This run uses the ASAP7 PDK with modified .lib files. The gates' delay, capacitance and power values were changed, so the results differ from those of the original ASAP7. The other PDK files (.lef, .gds, wire RC) are unchanged.

<file path="config.mk">
export PLATFORM = asap7
export DESIGN_NAME = ssd1306_init_seq
export DESIGN_NICKNAME = d
export VERILOG_FILES = /design/src/rtl/ssd1306_init_seq.sv
export SDC_FILE = /design/constraint.sdc
export NUM_CORES = 1
export LEC_CHECK = 0
export BUFFER_PORTS_ARGS = -buffer_cell BUFx2_ASAP7_75t_R
export CAP_MARGIN = 0
export CORE_MARGIN = 2
export CORE_UTILIZATION = 56
export CORNER = TC
export CTS_CLUSTER_DIAMETER = 15
export CTS_CLUSTER_SIZE = 40
export DETAILED_ROUTE_END_ITERATION = 8
export GPL_ROUTABILITY_DRIVEN = 0
export GPL_TIMING_DRIVEN = 1
export PLACE_DENSITY = 0.79
export RECOVER_POWER = 50
export SYNTH_ARGS = -nofsm -noshare
export SYNTH_HDL_FRONTEND = slang
export SYNTH_SLANG_ARGS = --single-unit
export TC_NLDM_LIB_FILES = /design/modified/asap7sc7p5t_AO_RVT_TT_nldm_211120.lib /design/modified/asap7sc7p5t_INVBUF_RVT_TT_nldm_220122.lib /design/modified/asap7sc7p5t_OA_RVT_TT_nldm_211120.lib /design/modified/asap7sc7p5t_SIMPLE_RVT_TT_nldm_211120.lib /design/modified/asap7sc7p5t_SEQ_RVT_TT_nldm_220123.lib
</file>
<file path="constraint.sdc">
# times in ps, capacitances in fF
create_clock -name clk -period 490 [get_ports clk]
set_input_delay 0 -clock clk [delete_from_list [all_inputs] [get_ports clk]]
set_output_delay 0 -clock clk [all_outputs]
set_load 0.5 [all_outputs]
</file>
<file path="src/rtl/ssd1306_init_seq.sv">
// SSD1306 power-up init sequencer feeding an I2C byte writer.
// Define SSD1306_INIT_CLEAR_EN to also clear display RAM after init.
module ssd1306_init_seq #(
    parameter int CLK_HZ    = 50_000_000,
    parameter int PWRUP_MS  = 100,
    parameter int MAX_RETRY = 3
) (
    input  logic       clk,
    input  logic       rst,
    input  logic       start,
    output logic       m_valid,
    input  logic       m_ready,
    output logic [7:0] m_data,
    output logic       m_last,
    input  logic       tx_done,
    input  logic       tx_nack,
    output logic       busy,
    output logic       init_done,
    output logic       init_err
);

    localparam int PWRUP_CYC = (CLK_HZ / 1000) * PWRUP_MS;
    localparam int WW = (PWRUP_CYC > 0) ? $clog2(PWRUP_CYC + 1) : 1;
    localparam int RW = (MAX_RETRY > 0) ? $clog2(MAX_RETRY + 1) : 1;
`ifdef SSD1306_INIT_CLEAR_EN
    localparam int IW = 11;
`else
    localparam int IW = 5;
`endif

    typedef logic [IW-1:0] idx_t;
    typedef enum logic [2:0] {IDLE, PWRUP, SEND, WAIT_DONE, DONE, ERR} state_t;

    localparam logic [WW-1:0] WAIT_LAST =
        (PWRUP_CYC > 0) ? WW'(PWRUP_CYC - 1) : '0;
    localparam logic [WW-1:0] WAIT_ONE = WW'(1);
    localparam logic [RW-1:0] RETRY_LAST =
        (MAX_RETRY > 0) ? RW'(MAX_RETRY - 1) : '0;
    localparam logic [RW-1:0] RETRY_ONE = RW'(1);
    localparam idx_t ONE    = idx_t'(1);
    localparam idx_t A_LAST = idx_t'(25);

    localparam logic [7:0] A_TBL [26] = '{
        8'h00, 8'hAE, 8'hD5, 8'h80, 8'hA8, 8'h3F, 8'hD3, 8'h00,
        8'h40, 8'h8D, 8'h14, 8'h20, 8'h00, 8'hA1, 8'hC8, 8'hDA,
        8'h12, 8'h81, 8'hCF, 8'hD9, 8'hF1, 8'hDB, 8'h40, 8'hA4,
        8'hA6, 8'hAF
    };

    function automatic logic [7:0] a_byte(input idx_t i);
        return (i <= A_LAST) ? A_TBL[i[4:0]] : 8'h00;
    endfunction

`ifdef SSD1306_INIT_CLEAR_EN
    localparam idx_t B_LAST = idx_t'(6);
    localparam idx_t C_LAST = idx_t'(1024);
    localparam logic [7:0] B_TBL [7] = '{
        8'h00, 8'h21, 8'h00, 8'h7F, 8'h22, 8'h00, 8'h07
    };

    logic [1:0] txn;

    function automatic logic [7:0] byte_at(input logic [1:0] t, input idx_t i);
        case (t)
            2'd0:    return a_byte(i);
            2'd1:    return (i <= B_LAST) ? B_TBL[i[2:0]] : 8'h00;
            default: return (i == '0) ? 8'h40 : 8'h00;
        endcase
    endfunction

    function automatic idx_t last_at(input logic [1:0] t);
        case (t)
            2'd0:    return A_LAST;
            2'd1:    return B_LAST;
            default: return C_LAST;
        endcase
    endfunction
`endif

    state_t          state;
    logic [WW-1:0]   wait_cnt;
    logic [RW-1:0]   retry;
    idx_t            idx;

    always_ff @(posedge clk) begin
        if (rst) begin
            state     <= IDLE;
            wait_cnt  <= '0;
            retry     <= '0;
            idx       <= '0;
            m_valid   <= 1'b0;
            m_data    <= 8'h00;
            m_last    <= 1'b0;
            busy      <= 1'b0;
            init_done <= 1'b0;
            init_err  <= 1'b0;
`ifdef SSD1306_INIT_CLEAR_EN
            txn       <= 2'd0;
`endif
        end else begin
            case (state)
                PWRUP: begin
                    if (wait_cnt >= WAIT_LAST) begin
                        state   <= SEND;
                        idx     <= '0;
                        m_valid <= 1'b1;
                        m_data  <= A_TBL[0];
                        m_last  <= 1'b0;
`ifdef SSD1306_INIT_CLEAR_EN
                        txn     <= 2'd0;
`endif
                    end else begin
                        wait_cnt <= wait_cnt + WAIT_ONE;
                    end
                end
                SEND: begin
                    if (m_ready) begin
                        if (m_last) begin
                            state   <= WAIT_DONE;
                            m_valid <= 1'b0;
                            m_last  <= 1'b0;
                            m_data  <= 8'h00;
                        end else begin
                            idx    <= idx + ONE;
`ifdef SSD1306_INIT_CLEAR_EN
                            m_data <= byte_at(txn, idx + ONE);
                            m_last <= (idx + ONE) == last_at(txn);
`else
                            m_data <= a_byte(idx + ONE);
                            m_last <= (idx + ONE) == A_LAST;
`endif
                        end
                    end
                end
                WAIT_DONE: begin
                    if (tx_done && !tx_nack) begin
`ifdef SSD1306_INIT_CLEAR_EN
                        if (txn != 2'd2) begin
                            state   <= SEND;
                            txn     <= txn + 2'd1;
                            idx     <= '0;
                            m_valid <= 1'b1;
                            m_data  <= (txn == 2'd0) ? B_TBL[0] : 8'h40;
                            m_last  <= 1'b0;
                        end else begin
                            state     <= DONE;
                            busy      <= 1'b0;
                            init_done <= 1'b1;
                        end
`else
                        state     <= DONE;
                        busy      <= 1'b0;
                        init_done <= 1'b1;
`endif
                    end else if (tx_done) begin
                        retry <= retry + RETRY_ONE;
                        if (retry >= RETRY_LAST) begin
                            state    <= ERR;
                            busy     <= 1'b0;
                            init_err <= 1'b1;
                        end else begin
                            // Any NACK restarts from the first init byte.
                            state   <= SEND;
                            idx     <= '0;
                            m_valid <= 1'b1;
                            m_data  <= A_TBL[0];
                            m_last  <= 1'b0;
`ifdef SSD1306_INIT_CLEAR_EN
                            txn     <= 2'd0;
`endif
                        end
                    end
                end
                default: begin
                    if (start) begin
                        state     <= PWRUP;
                        wait_cnt  <= '0;
                        retry     <= '0;
                        busy      <= 1'b1;
                        init_done <= 1'b0;
                        init_err  <= 1'b0;
                    end
                end
            endcase
        end
    end

endmodule
</file>
<file path="asap7_excerpts/config.mk">
# Excerpt of asap7/config.mk
# The design's config.mk overrides what is set with ?=.
export DONT_USE_CELLS          = *x1p*_ASAP7* *xp*_ASAP7*
export DONT_USE_CELLS          += SDF* ICG*
export IO_PLACER_H             ?= M4
export IO_PLACER_V             ?= M5
export MIN_ROUTING_LAYER       ?= M2
export MIN_CLK_ROUTING_LAYER   ?= M4
export MAX_ROUTING_LAYER       ?= M7
</file>
<file path="asap7_excerpts/tech.lef">
# Excerpt of asap7/lef/asap7_tech_1x_201209.lef
LAYER M1
  TYPE ROUTING ;
  DIRECTION VERTICAL ;
  PITCH 0.036 ;
  WIDTH 0.018 ;
END M1
LAYER M2
  TYPE ROUTING ;
  DIRECTION HORIZONTAL ;
  WIDTH 0.018 ;
  PITCH 0.045 0.036 ;
END M2
LAYER M3
  TYPE ROUTING ;
  DIRECTION VERTICAL ;
  PITCH 0.036 ;
  WIDTH 0.018 ;
END M3
LAYER M4
  TYPE ROUTING ;
  DIRECTION HORIZONTAL ;
  PITCH 0.048 ;
  WIDTH 0.024 ;
END M4
LAYER M5
  TYPE ROUTING ;
  DIRECTION VERTICAL ;
  PITCH 0.048 ;
  WIDTH 0.024 ;
END M5
LAYER M6
  TYPE ROUTING ;
  DIRECTION HORIZONTAL ;
  PITCH 0.064 ;
  WIDTH 0.032 ;
END M6
LAYER M7
  TYPE ROUTING ;
  DIRECTION VERTICAL ;
  PITCH 0.064 ;
  WIDTH 0.032 ;
  TYPE ROUTING ;
  DIRECTION VERTICAL ;
END M7
# Excerpt of asap7/lef/asap7sc7p5t_28_R_1x_220121a.lef
SITE asap7sc7p5t
  CLASS CORE ;
  SIZE 0.054 BY 0.270 ;
END asap7sc7p5t
</file>
<file path="asap7_excerpts/setRC.tcl">
# Excerpt of asap7/setRC.tcl
# Resistance in kohm and capacitance in fF, per um of wire. Final timing uses extracted values instead.
set_layer_rc -layer M2 -resistance 4.62311E-02 -capacitance 1.84542E-01
set_layer_rc -layer M3 -resistance 3.63251E-02 -capacitance 1.53955E-01
set_layer_rc -layer M4 -resistance 2.03083E-02 -capacitance 1.89434E-01
set_layer_rc -layer M5 -resistance 1.93005E-02 -capacitance 1.71593E-01
set_layer_rc -layer M6 -resistance 1.18619E-02 -capacitance 1.76146E-01
set_layer_rc -layer M7 -resistance 1.25311E-02 -capacitance 1.47030E-01
set_wire_rc -signal -resistance 3.23151E-02 -capacitance 1.73323E-01
set_wire_rc -clock -resistance 5.13971E-02 -capacitance 1.44549E-01
</file>
<file path="asap7_excerpts/modified/cells.lib">
/* modified .lib (not the original values) */
/* Excerpt of the modified library that the flow read. Cells: for some kinds of gate, the type with
   the most total area after synthesis (run 1). Some cells of the worst setup path after synthesis
   (run 1) are included. Delay tables are given for some arcs of that path, cut to the rows and
   columns near its slews and loads. Where several tables fit an arc's edges, the slowest sets its
   delay; tables that set no delay on this path are left out. The other tables are samples, cut to
   their first index points. All files have the units and conditions of the first. Everything else
   is left out. */
/* /design/modified/asap7sc7p5t_AO_RVT_TT_nldm_211120.lib (modified) */
library (asap7sc7p5t_AO_RVT_TT_nldm_211120) {
  delay_model : table_lookup;
  capacitive_load_unit (1,ff);
  leakage_power_unit : "1pW";
  time_unit : "1ps";
  voltage_unit : "1V";
  nom_voltage : 0.7;
  lu_table_template (delay_template_7x7_x1) {
    variable_1 : input_net_transition;
    variable_2 : total_output_net_capacitance;
  }
  power_lut_template (power_template_7x7_x1) {
    variable_1 : input_transition_time;
    variable_2 : total_output_net_capacitance;
  }
  cell (AO21x1_ASAP7_75t_R) {
    area : 0.08748;
    leakage_power () {
      value : 224.466;
    }
    pin (Y) {
      direction : output;
      function : "(A1 * A2) + (B)";
      max_capacitance : 46.08;
      internal_power () {
        related_pin : "B";
        when : "(!A1 * !A2)";
        rise_power (power_template_7x7_x1) {
          index_1 ("5, 10");
          index_2 ("0.72, 1.44, 2.88");
          values ( \
            "0.110168, 0.114587, 0.118205", \
            "0.105634, 0.109803, 0.113554" \
          );
        }
      }
    }
    pin (A1) {
      direction : input;
      capacitance : 0.589387;
    }
    pin (A2) {
      direction : input;
      capacitance : 0.604221;
    }
    pin (B) {
      direction : input;
      capacitance : 0.604981;
    }
  }
  cell (AOI211x1_ASAP7_75t_R) {
    area : 0.17496;
    pin (Y) {
      direction : output;
      function : "(!A1 * !B * !C) + (!A2 * !B * !C)";
      max_capacitance : 46.08;
      timing () {
        related_pin : "C";
        timing_sense : negative_unate;
        timing_type : combinational;
        when : "(!A1 * A2 * !B)";
        cell_rise (delay_template_7x7_x1) {
          index_1 ("40, 80");
          index_2 ("2.88, 5.76");
          values ( \
            "62.9746, 92.7702", \
            "81.0454, 115.138" \
          );
        }
      }
    }
    pin (A1) {
      direction : input;
      capacitance : 0.870633;
    }
    pin (A2) {
      direction : input;
      capacitance : 0.959361;
    }
    pin (B) {
      direction : input;
      capacitance : 0.933512;
    }
    pin (C) {
      direction : input;
      capacitance : 1.02204;
    }
  }
}
/* /design/modified/asap7sc7p5t_INVBUF_RVT_TT_nldm_220122.lib (modified) */
library (asap7sc7p5t_INVBUF_RVT_TT_nldm_211120) {
  lu_table_template (delay_template_7x7_x1) {
    variable_1 : input_net_transition;
    variable_2 : total_output_net_capacitance;
  }
  cell (BUFx2_ASAP7_75t_R) {
    area : 0.0729;
    leakage_power () {
      value : 270.123;
    }
    pin (Y) {
      direction : output;
      function : "A";
      max_capacitance : 92.16;
    }
    pin (A) {
      direction : input;
      capacitance : 0.625106;
    }
  }
  cell (BUFx3_ASAP7_75t_R) {
    area : 0.08748;
    pin (Y) {
      direction : output;
      function : "A";
      max_capacitance : 92.16;
      timing () {
        related_pin : "A";
        timing_sense : positive_unate;
        timing_type : combinational;
        cell_rise (delay_template_7x7_x1) {
          index_1 ("20, 40");
          index_2 ("5.76, 11.52, 23.04");
          values ( \
            "31.5444, 40.6706, 58.6501", \
            "37.8255, 47.0668, 65.0271" \
          );
        }
      }
    }
    pin (A) {
      direction : input;
      capacitance : 0.73662;
    }
  }
  cell (INVx1_ASAP7_75t_R) {
    area : 0.04374;
    leakage_power () {
      value : 62.4137;
    }
    pin (Y) {
      direction : output;
      function : "!A";
      max_capacitance : 46.08;
      timing () {
        related_pin : "A";
        timing_sense : negative_unate;
        timing_type : combinational;
        cell_rise (delay_template_7x7_x1) {
          index_1 ("5, 10, 20");
          index_2 ("0.72, 1.44");
          values ( \
            "9.60094, 13.6793", \
            "12.0921, 16.1461", \
            "16.1145, 21.2234" \
          );
        }
      }
    }
    pin (A) {
      direction : input;
      capacitance : 0.719116;
    }
  }
}
/* /design/modified/asap7sc7p5t_OA_RVT_TT_nldm_211120.lib (modified) */
library (asap7sc7p5t_OA_RVT_TT_nldm_211120) {
  lu_table_template (delay_template_7x7_x1) {
    variable_1 : input_net_transition;
    variable_2 : total_output_net_capacitance;
  }
  cell (OA31x2_ASAP7_75t_R) {
    area : 0.2187;
    pin (Y) {
      direction : output;
      function : "(A1 * B1) + (A2 * B1) + (A3 * B1)";
      max_capacitance : 92.16;
      timing () {
        related_pin : "A3";
        timing_sense : positive_unate;
        timing_type : combinational;
        cell_rise (delay_template_7x7_x1) {
          index_1 ("80, 160");
          index_2 ("2.88, 5.76");
          values ( \
            "55.5454, 63.4469", \
            "69.8395, 78.0157" \
          );
        }
      }
    }
    pin (A1) {
      direction : input;
      capacitance : 1.02284;
    }
    pin (A2) {
      direction : input;
      capacitance : 1.02813;
    }
    pin (A3) {
      direction : input;
      capacitance : 1.23382;
    }
    pin (B1) {
      direction : input;
      capacitance : 0.582088;
    }
  }
  cell (OAI21x1_ASAP7_75t_R) {
    area : 0.11664;
    leakage_power () {
      value : 166.701;
    }
    pin (Y) {
      direction : output;
      function : "(!A1 * !A2) + (!B)";
      max_capacitance : 46.08;
    }
    pin (A1) {
      direction : input;
      capacitance : 1.29038;
    }
    pin (A2) {
      direction : input;
      capacitance : 1.1049;
    }
    pin (B) {
      direction : input;
      capacitance : 1.4508;
    }
  }
}
/* /design/modified/asap7sc7p5t_SIMPLE_RVT_TT_nldm_211120.lib (modified) */
library (asap7sc7p5t_SIMPLE_RVT_TT_nldm_211120) {
  lu_table_template (delay_template_7x7_x1) {
    variable_1 : input_net_transition;
    variable_2 : total_output_net_capacitance;
  }
  power_lut_template (power_template_7x7_x1) {
    variable_1 : input_transition_time;
    variable_2 : total_output_net_capacitance;
  }
  cell (AND2x2_ASAP7_75t_R) {
    area : 0.08748;
    leakage_power () {
      value : 145.292;
    }
    pin (Y) {
      direction : output;
      function : "(A * B)";
      max_capacitance : 92.16;
    }
    pin (A) {
      direction : input;
      capacitance : 0.749155;
    }
    pin (B) {
      direction : input;
      capacitance : 0.815799;
    }
  }
  cell (AND4x1_ASAP7_75t_R) {
    area : 0.10206;
    pin (Y) {
      direction : output;
      function : "(A * B * C * D)";
      max_capacitance : 46.08;
      timing () {
        related_pin : "A";
        timing_sense : positive_unate;
        timing_type : combinational;
        cell_rise (delay_template_7x7_x1) {
          index_1 ("20, 40");
          index_2 ("0.72, 1.44, 2.88");
          values ( \
            "42.8407, 48.7098, 58.6185", \
            "50.1906, 56.1489, 66.0651" \
          );
        }
      }
    }
    pin (A) {
      direction : input;
      capacitance : 0.921661;
    }
    pin (B) {
      direction : input;
      capacitance : 0.856408;
    }
    pin (C) {
      direction : input;
      capacitance : 0.851421;
    }
    pin (D) {
      direction : input;
      capacitance : 0.880057;
    }
  }
  cell (NAND2x1_ASAP7_75t_R) {
    area : 0.08748;
    leakage_power () {
      value : 150.539;
    }
    pin (Y) {
      direction : output;
      function : "(!A) + (!B)";
      max_capacitance : 46.08;
      timing () {
        related_pin : "A";
        timing_sense : negative_unate;
        timing_type : combinational;
        cell_rise (delay_template_7x7_x1) {
          index_1 ("5, 10, 20");
          index_2 ("0.72, 1.44");
          values ( \
            "18.8863, 24.2812", \
            "22.0084, 27.5803", \
            "28.6663, 34.1332" \
          );
        }
      }
    }
    pin (A) {
      direction : input;
      capacitance : 1.47537;
    }
    pin (B) {
      direction : input;
      capacitance : 1.47559;
    }
  }
  cell (NOR2x1_ASAP7_75t_R) {
    area : 0.08748;
    leakage_power () {
      value : 114.067;
    }
    pin (Y) {
      direction : output;
      function : "(!A * !B)";
      max_capacitance : 46.08;
      timing () {
        related_pin : "A";
        timing_sense : negative_unate;
        timing_type : combinational;
        cell_rise (delay_template_7x7_x1) {
          index_1 ("5, 10");
          index_2 ("0.72, 1.44, 2.88");
          values ( \
            "10.8255, 14.098, 20.545", \
            "12.5793, 15.8777, 22.3581" \
          );
        }
      }
    }
    pin (A) {
      direction : input;
      capacitance : 1.04141;
    }
    pin (B) {
      direction : input;
      capacitance : 1.05787;
    }
  }
  cell (OR3x1_ASAP7_75t_R) {
    area : 0.08748;
    leakage_power () {
      value : 88.9079;
    }
    pin (Y) {
      direction : output;
      function : "(A) + (B) + (C)";
      max_capacitance : 46.08;
      timing () {
        related_pin : "A";
        timing_sense : positive_unate;
        timing_type : combinational;
        cell_fall (delay_template_7x7_x1) {
          index_1 ("40, 80, 160");
          index_2 ("1.44, 2.88, 5.76");
          values ( \
            "55.0906, 63.5789, 78.1784", \
            "66.8133, 75.5416, 90.6867", \
            "83.853, 92.8471, 107.702" \
          );
        }
      }
      internal_power () {
        related_pin : "C";
        rise_power (power_template_7x7_x1) {
          index_1 ("5, 10");
          index_2 ("0.72, 1.44");
          values ( \
            "0.0695508, 0.0724608", \
            "0.0669865, 0.0698424" \
          );
        }
      }
    }
    pin (A) {
      direction : input;
      capacitance : 0.597424;
    }
    pin (B) {
      direction : input;
      capacitance : 0.558593;
    }
    pin (C) {
      direction : input;
      capacitance : 0.558881;
    }
  }
  cell (XOR2x2_ASAP7_75t_R) {
    area : 0.16038;
    leakage_power () {
      value : 421.159;
    }
    pin (Y) {
      direction : output;
      function : "(A * !B) + (!A * B)";
      max_capacitance : 92.16;
      timing () {
        related_pin : "A";
        timing_sense : positive_unate;
        timing_type : combinational;
        when : "!B";
        cell_rise (delay_template_7x7_x1) {
          index_1 ("5, 10");
          index_2 ("1.44, 2.88");
          values ( \
            "27.5488, 32.221", \
            "28.9915, 33.6604" \
          );
        }
      }
    }
    pin (A) {
      direction : input;
      capacitance : 1.41809;
    }
    pin (B) {
      direction : input;
      capacitance : 1.49693;
    }
  }
}
/* /design/modified/asap7sc7p5t_SEQ_RVT_TT_nldm_220123.lib (modified) */
library (asap7sc7p5t_SEQ_RVT_TT_nldm_220123) {
  lu_table_template (delay_template_7x7) {
    variable_1 : input_net_transition;
    variable_2 : total_output_net_capacitance;
  }
  power_lut_template (passive_power_template_7x1) {
    variable_1 : input_transition_time;
  }
  cell (DFFHQNx1_ASAP7_75t_R) {
    area : 0.2916;
    leakage_power () {
      value : 367.579;
    }
    pin (QN) {
      direction : output;
      function : "IQN";
      max_capacitance : 46.08;
      timing () {
        related_pin : "CLK";
        timing_sense : non_unate;
        timing_type : rising_edge;
        cell_fall (delay_template_7x7) {
          index_1 ("5, 10");
          index_2 ("2.88, 5.76, 11.52");
          values ( \
            "86.649, 104.916, 135.244", \
            "89.2042, 107.471, 137.792" \
          );
        }
      }
    }
    pin (CLK) {
      direction : input;
      capacitance : 0.545946;
      internal_power () {
        when : "(!D * !QN)";
        fall_power (passive_power_template_7x1) {
          index_1 ("5, 10, 20");
          values ( \
            "0.591052, 0.587517, 0.581441" \
          );
        }
      }
    }
    pin (D) {
      direction : input;
      capacitance : 0.642645;
    }
    ff (IQN,IQNN) {
      clocked_on : "CLK";
      next_state : "!D";
    }
  }
}
</file>
The following results are with the modified .lib, not the original.
### Cells and area after synthesis (run 1), for the excerpt's cell types

Instances and area:

| cell | count | area (um2) |
|---|---|---|
| DFFHQNx1 | 46 | 13.414 |
| OR3x1 | 35 | 3.062 |
| AO21x1 | 33 | 2.887 |
| BUFx2 | 29 | 2.114 |
| INVx1 | 43 | 1.881 |
| OAI21x1 | 15 | 1.750 |
| AND2x2 | 17 | 1.487 |
| NOR2x1 | 13 | 1.137 |
| NAND2x1 | 12 | 1.050 |
| OA31x2 | 3 | 0.656 |
| AOI211x1 | 3 | 0.525 |
| AND4x1 | 5 | 0.510 |
| XOR2x2 | 3 | 0.481 |
| BUFx3 | 3 | 0.262 |
| other types (22) | 130 | 15.499 |
| total | 390 | 46.714 |

### Worst setup path after synthesis (run 1), arc by arc

OpenSTA, ideal clock, no wires.

| launch | value |
|---|---|
| path type | register to register |
| clock arrival at the launching flip-flop | 0.0 ps |

Arc by arc:

| cell | timing arc | edge in and out | slew at the input (ps) | fanout | load (fF) | arc delay (ps) |
|---|---|---|---|---|---|---|
| DFFHQNx1 | CLK->QN | rise->fall | 0.0 | 6 | 4.21 | 92.5 |
| OR3x1 | A->Y | fall->fall | 63.7 | 3 | 2.29 | 67.2 |
| OR5x1 | E->Y | fall->fall | 33.4 | 4 | 3.51 | 92.3 |
| AOI211x1 | C->Y | fall->rise | 51.1 | 3 | 3.01 | 69.4 |
| OA31x2 | A3->Y | rise->rise | 96.7 | 4 | 3.88 | 61.3 |
| BUFx3 | A->Y | rise->rise | 29.4 | 10 | 6.55 | 35.8 |
| AND4x1 | A->Y | rise->rise | 27.6 | 1 | 0.63 | 44.9 |
| OA21x2 | A1->Y | rise->rise | 20.7 | 1 | 0.64 | 28.1 |

| at the end point | value |
|---|---|
| arrival time | 491.5 ps |
| data required time | 460.3 ps |
| path slack | -31.2 ps |

The following results are with the modified .lib, not the original.
==> results.cfg, run 1 <==
[pwr]
comb_power_share = 0.567
power.internal_w = 0.000257
power_frac_seq = 0.305
p_switching_w = 0.000201
leakagePower_nw = 82.9
power.share.clock = 0.127
sw_frac_of_total = 0.439
power_w = 0.000457
p_per_area_mw_per_mm2 = 8430
ir_drop_mv = 2.68

[cells_and_area]
drive_above_1_share = 0.371
final_nets = 453
multi_input_comb_area_um2 = 29.1
ff_latch_area_um2 = 13.4
num-fill-cells = 426
antenna_cells = 0
utilization = 0.671
syn_to_final_growth_pct = 16.1

[synthesis]
synth_flop_cell = DFFHQNx1
seq_area_frac_synth = 0.287
netlist.area_leader.share = 0.287
postSynthNetCount = 396
ys_types = 36
avgSynthCellArea_um2 = 0.120
yosys.area.top_type = DFFHQNx1
syn_inst = 390
yosysWarnings = 1
synth_top_cells_by_area = DFFHQNx1 29%, OR3x1 6.6%, AO21x1 6.2%, AOI21x1 5.5%, BUFx2 4.5%
async_flop_share = 0
synth_area_um2 = 46.7
synth_common_cells = 46 x DFFHQNx1, 43 x INVx1, 35 x OR3x1, 33 x AO21x1, 29 x BUFx2
ys_ff_latch = 46
yosys.cell_count.top_type = DFFHQNx1

[die]
die_w_um = 13.1
start_util = 0.578
die_h_um = 13.1
die_area_um2 = 172
io_pins = 19
core_um2 = 80.8
row_count = 33

[routing]
wl_um = 947
ant_nets = 0
drcViolationCount = 0
wire_per_inst_um = 1.84
drt_iter0_drc = 94
firstDrtPassIters = 4
routed_via_density = 7.40
num_vias = 3803

[critical_path]
startpoint = wait_cnt[16]$_SDFFE_PP0P_
cp_max_fo = 6
cp.arrival_ps = 544
r2r_slack_ps = -2
crit_path_end_kind = flop
crit_required_ps = 542
crit-reg2reg-launch = wait_cnt[16]$_SDFFE_PP0P_
r2r_end = wait_cnt[15]$_SDFFE_PP0P_
start_kind = flop
critPathKind = reg -> reg
reg2reg_depth = 6

[grt]
use_m4 = 0.0162
grt_pass1_wl_um = 1530
grt_max_degree = 21
use_m3 = 0.132
grt_usage = 0.0633
grt_pass1_vias = 3365
grt_overflow = 0
top_usage_layer = M2
gr-usage-m2 = 0.147

[placed_design]
dp_slack_ps = 6.74
io_buffers = 18
dp_hpwl_um = 684

[min_path]
hold_depth = 4
hold_path_end = idx[0]$_SDFFE_PP0P_
hp-start = rst
hp-class = in -> reg

[clock_network]
clk_pin_slew_ps = 55
clock_sinks = 46
cts_tree = built
clockRootBuffer = BUFx2
cts_buffers = 5
h-tree-depth = 2
clk_latency_ps = 71
ctsLongestPathBuffers = 2

[sta]
tightest_slew_ps = 122
timing.fmax_ghz = 2.03
max_slew_margin = 0.619
rsz0062_at_grt = true
fin_crit_ps = 492
fin_crit_sh = 1.00
setup_viol = 5
slew_viol_final = 0
tns_ps = -6.20
hold_ws_ps = 1.86
final_hold_viol_count = 0
worst_slack_ps = -2.41
fin_skew_ps = 8.39

[status]
status = finished with violations
violations = setup timing

[job]
cap_violations = 0
[timing repair]
item,in CTS,in global routing
hold buffers,9,0
setup buffers,1,11
hold endpoints to repair,15,0
resized for setup,4,4
cloned,0,0
pin swaps,3,14
endpoints found under the setup margin,9,32
[worst max-delay path by stage]
| stage | end | slack, ps | depth (start not counted) |
|---|---|---|---|
| 2_1_floorplan | m_data[0]$_SDFFE_PP0P_ | -13 | 7 |
| 3_3_place_gp | wait_cnt[5]$_SDFFE_PP0P_ | 9 | 7 |
| 3_5_place_dp | wait_cnt[5]$_SDFFE_PP0P_ | 7 | 7 |
| 4_1_cts | m_last$_SDFFE_PP0P_ | 0.2 | 7 |
| 5_1_grt | wait_cnt[15]$_SDFFE_PP0P_ | -12 | 6 |
| 6_report | wait_cnt[15]$_SDFFE_PP0P_ | -2 | 6 |
[kinds of logic after synthesis]
kind of cell           synth area share
AND/OR/NAND/NOR                   0.273
AO/OA/AOI/OAI                     0.335
buffers and inverters            0.0943
flip-flops                        0.287
XOR/XNOR                         0.0103
[layer usage]
| metal | vias up | routed length [um] |
|---|---|---|
| M2 | 2080 | 367 |
| M1 | 1514 | - |
| M5 | 0 | 8 |
| M7 | - | 0 |
| M4 | 9 | 87 |
| M6 | 0 | 0 |
| M3 | 200 | 484 |
[per-stage QoR]
stage / cells / area, um^2
finish: 514 / 54.2
detailed placement: 485 / 51.5
global placement: 485 / 51.5
CTS: 503 / 53.0
global route: 514 / 54.2
floorplan: 390 / 46.9
[cells in the final DEF (no fill, tap or decap), types with 2 or more instances in the layout]
master | synthesis | layout
AOI21x1 | 22 | 22
BUFx6f | 1 | 6
XOR2x2 | 3 | 3
NAND2x1 | 12 | 11
AND4x1 | 5 | 5
DFFHQNx1 | 46 | 44
OR5x1 | 6 | 6
AO21x1 | 33 | 33
AO31x2 | 7 | 7
NOR3x1 | 2 | 2
NAND3x1 | 2 | 2
NOR2x1 | 13 | 13
OAI21x1 | 15 | 15
AO221x1 | 2 | 2
OA22x2 | 2 | 2
BUFx3 | 3 | 50
AO32x1 | 6 | 6
AO22x1 | 4 | 4
OR2x2 | 9 | 9
OA211x2 | 11 | 11
OA21x2 | 15 | 15
INVx1 | 43 | 43
OR3x1 | 35 | 34
AND3x1 | 15 | 15
AND2x2 | 17 | 17
OA31x2 | 3 | 3
OR4x1 | 18 | 18
AOI211x1 | 3 | 3
BUFx2 | 29 | 34
AOI22x1 | 2 | 2
DFFHQNx2 | 0 | 2
[power groups by stage]
stage	registers (W)	logic, W	clock network, W
floorplan	0.000145	0.000193	0
global placement	0.000145	0.000229	0
detailed placement	0.000145	0.000232	0
CTS	0.000140	0.000237	0.0000587
global route	0.000140	0.000270	0.0000618
finish	0.000140	0.000260	0.0000582
[critical path: stages (launching register included)]
cell and delay [ps]:
DFFHQNx1 106, NAND3x1 29, OR5x1 93, AO211x2 68, AO31x2 54, NAND2x1 68, OA211x2 54
[area by class of cell]
cell class,instances,area share
flip-flops and latches,46,0.248
clock buffers,8,0.0116
repair buffers,83,0.133
multi-input cells,268,0.537
well taps,66,0.0355
inverters,43,0.0347
[flip-flops by register name, indices dropped and copies added, names as in the netlist]
| name | cells |
|---|---|
| m_last | 1 |
| busy | 1 |
| init_done | 1 |
| state | 3 |
| m_valid | 1 |
| idx | 5 |
| init_err | 1 |
| wait_cnt | 23 |
| m_data | 8 |
| retry | 2 |
(Power assumes the default switching activity.)
==> inputs of run 2 (changes only) <==
Settings changed: SKIP_CTS_REPAIR_TIMING set to 1.
The following results are with the modified .lib, not the original.
==> run 2 against run 1 <==
Net effect: clock power about the same; final cell count decreased by 0.58%; count of clock-buffer cells in the layout unchanged; critical path type unchanged; utilization down 0.27 points; fmax fell by 0.27%; the flow still finishes with violations (setup timing); sequential share of layout area rose by 0.10 points.
==> results.cfg, run 2 (synthesized netlist as in run 1, its figures left out) <==
[status]
status = finished with violations
violations = setup timing

[clock_network]
clockRootBuffer = BUFx2
clock_sinks = 46
h-tree-depth = 2
cts_tree = built
clk_latency_ps = 71
ctsLongestPathBuffers = 2
clk_pin_slew_ps = 56
cts_buffers = 5

[die]
die_area_um2 = 172
io_pins = 19
row_count = 33
die_w_um = 13.1
die_h_um = 13.1
core_um2 = 80.8
start_util = 0.578

[sta]
slew_viol_final = 0
setup_viol = 3
fin_skew_ps = 8.90
tns_ps = -4.17
tightest_slew_ps = 122
max_slew_margin = 0.618
timing.fmax_ghz = 2.03
worst_slack_ps = -3.75
rsz0062_at_grt = true
final_hold_viol_count = 0
fin_crit_ps = 494
fin_crit_sh = 1.01

[routing]
routed_via_density = 7.38
ant_nets = 0
wire_per_inst_um = 1.82
m4_length_um = 79
num_vias = 3769
drt-m2-wl_um = 368
wl_um = 931
firstDrtPassIters = 4
drcViolationCount = 0
route.m3.wl_um = 474
drt_iter0_drc = 83

[cells_and_area]
final_cell_mix = 47 x BUFx3, 44 x DFFHQNx1, 43 x INVx1
layout_commonest_cell = BUFx3
design_area_um2 = 54.0
antenna_cells = 0
drive_above_1_share = 0.366
largest_register = wait_cnt
top_regs = wait_cnt x23, m_data x8, idx x5
final_nets = 450
largest_reg_flops = 23
syn_to_final_growth_pct = 15.6
utilization = 0.668

[pwr]
power_frac_seq = 0.306
power_w = 0.000456
p_switching_w = 0.000200
power.internal_w = 0.000256
sw_frac_of_total = 0.439
power.share.clock = 0.128
leakagePower_nw = 82.2
comb_power_share = 0.565
p_per_area_mw_per_mm2 = 8440
ir_drop_mv = 2.68

[placed_design]
dp_slack_ps = 6.74
place_area_um2 = 51.5
dp_hpwl_um = 684
io_buffers = 18

[critical_path]
cp.arrival_ps = 539
crit_required_ps = 535
reg2reg_depth = 7
startpoint = wait_cnt[19]$_SDFFE_PP0P_
critPathKind = reg -> reg
cp_max_fo = 9
crit-reg2reg-launch = wait_cnt[19]$_SDFFE_PP0P_
crit_end = state[2]$_SDFFE_PP0P_
r2r_end = state[2]$_SDFFE_PP0P_
crit_path_end_kind = flop
r2r_slack_ps = -4
start_kind = flop

[grt]
grt_usage = 0.0620
grt_pass1_wl_um = 1500
grt_pass1_vias = 3311
grt_overflow = 0
grt_max_degree = 21

[min_path]
hp-class = in -> reg

[job]
cap_violations = 0
==> run 2: critical path, cell delays in order, from the launching register on <==
cell      delay, ps
DFFHQNx1         94
OR3x1            54
OR5x1            84
AO211x2          68
AO31x2           50
BUFx6f           31
OR4x1            58
AOI21x1          27
==> run 2: layout make-up <==
cell class	count	area (um^2)
clock buffers	8	0.627
fillers	433	26.8
inverters	43	1.88
multi-input cells	268	29.1
flip-flops and latches	46	13.4
well taps	66	1.92
repair buffers	80	7.00
==> run 2: metal layers <==
metal / vias to the layer above / track usage / part of all wire
M6: 0 / 0 / 0
M5: 0 / 0.00852 / 0.0086
M4: 9 / 0.0164 / 0.085
M3: 189 / 0.128 / 0.51
M1: 1508 / - / -
M2: 2063 / 0.144 / 0.40
M7: - / 0 / 0
==> run 2: how the worst min path moves through the flow <==
stage | startpoint | to | slack (ps) | cells after the start
2_1_floorplan | tx_nack | init_done$_SDFFE_PP0P_ | 24 | 2
3_3_place_gp | tx_nack | init_done$_SDFFE_PP0P_ | 63 | 3
3_5_place_dp | tx_nack | init_done$_SDFFE_PP0P_ | 66 | 3
4_1_cts | tx_nack | init_done$_SDFFE_PP0P_ | -26 | 3
5_1_grt | rst | idx[1]$_SDFFE_PP0P_ | 6 | 4
6_report | rst | idx[1]$_SDFFE_PP0P_ | 3 | 4
==> run 2: power groups by stage <==
stage                     Sequential, W  Combinational, W   Clock, W
final                          0.000140          0.000258  0.0000585
after detailed placement       0.000145          0.000232          0
after floorplan                0.000145          0.000193          0
after global placement         0.000145          0.000229          0
after global routing           0.000140          0.000268  0.0000618
after CTS                      0.000139          0.000232  0.0000587
==> run 2: metrics by stage <==
stage	instances	hold slack, ps
2_1_floorplan	390	23.7
3_3_place_gp	485	62.9
3_5_place_dp	485	66.2
4_1_cts	493	-25.9
5_1_grt	511	5.95
6_report	511	3.13
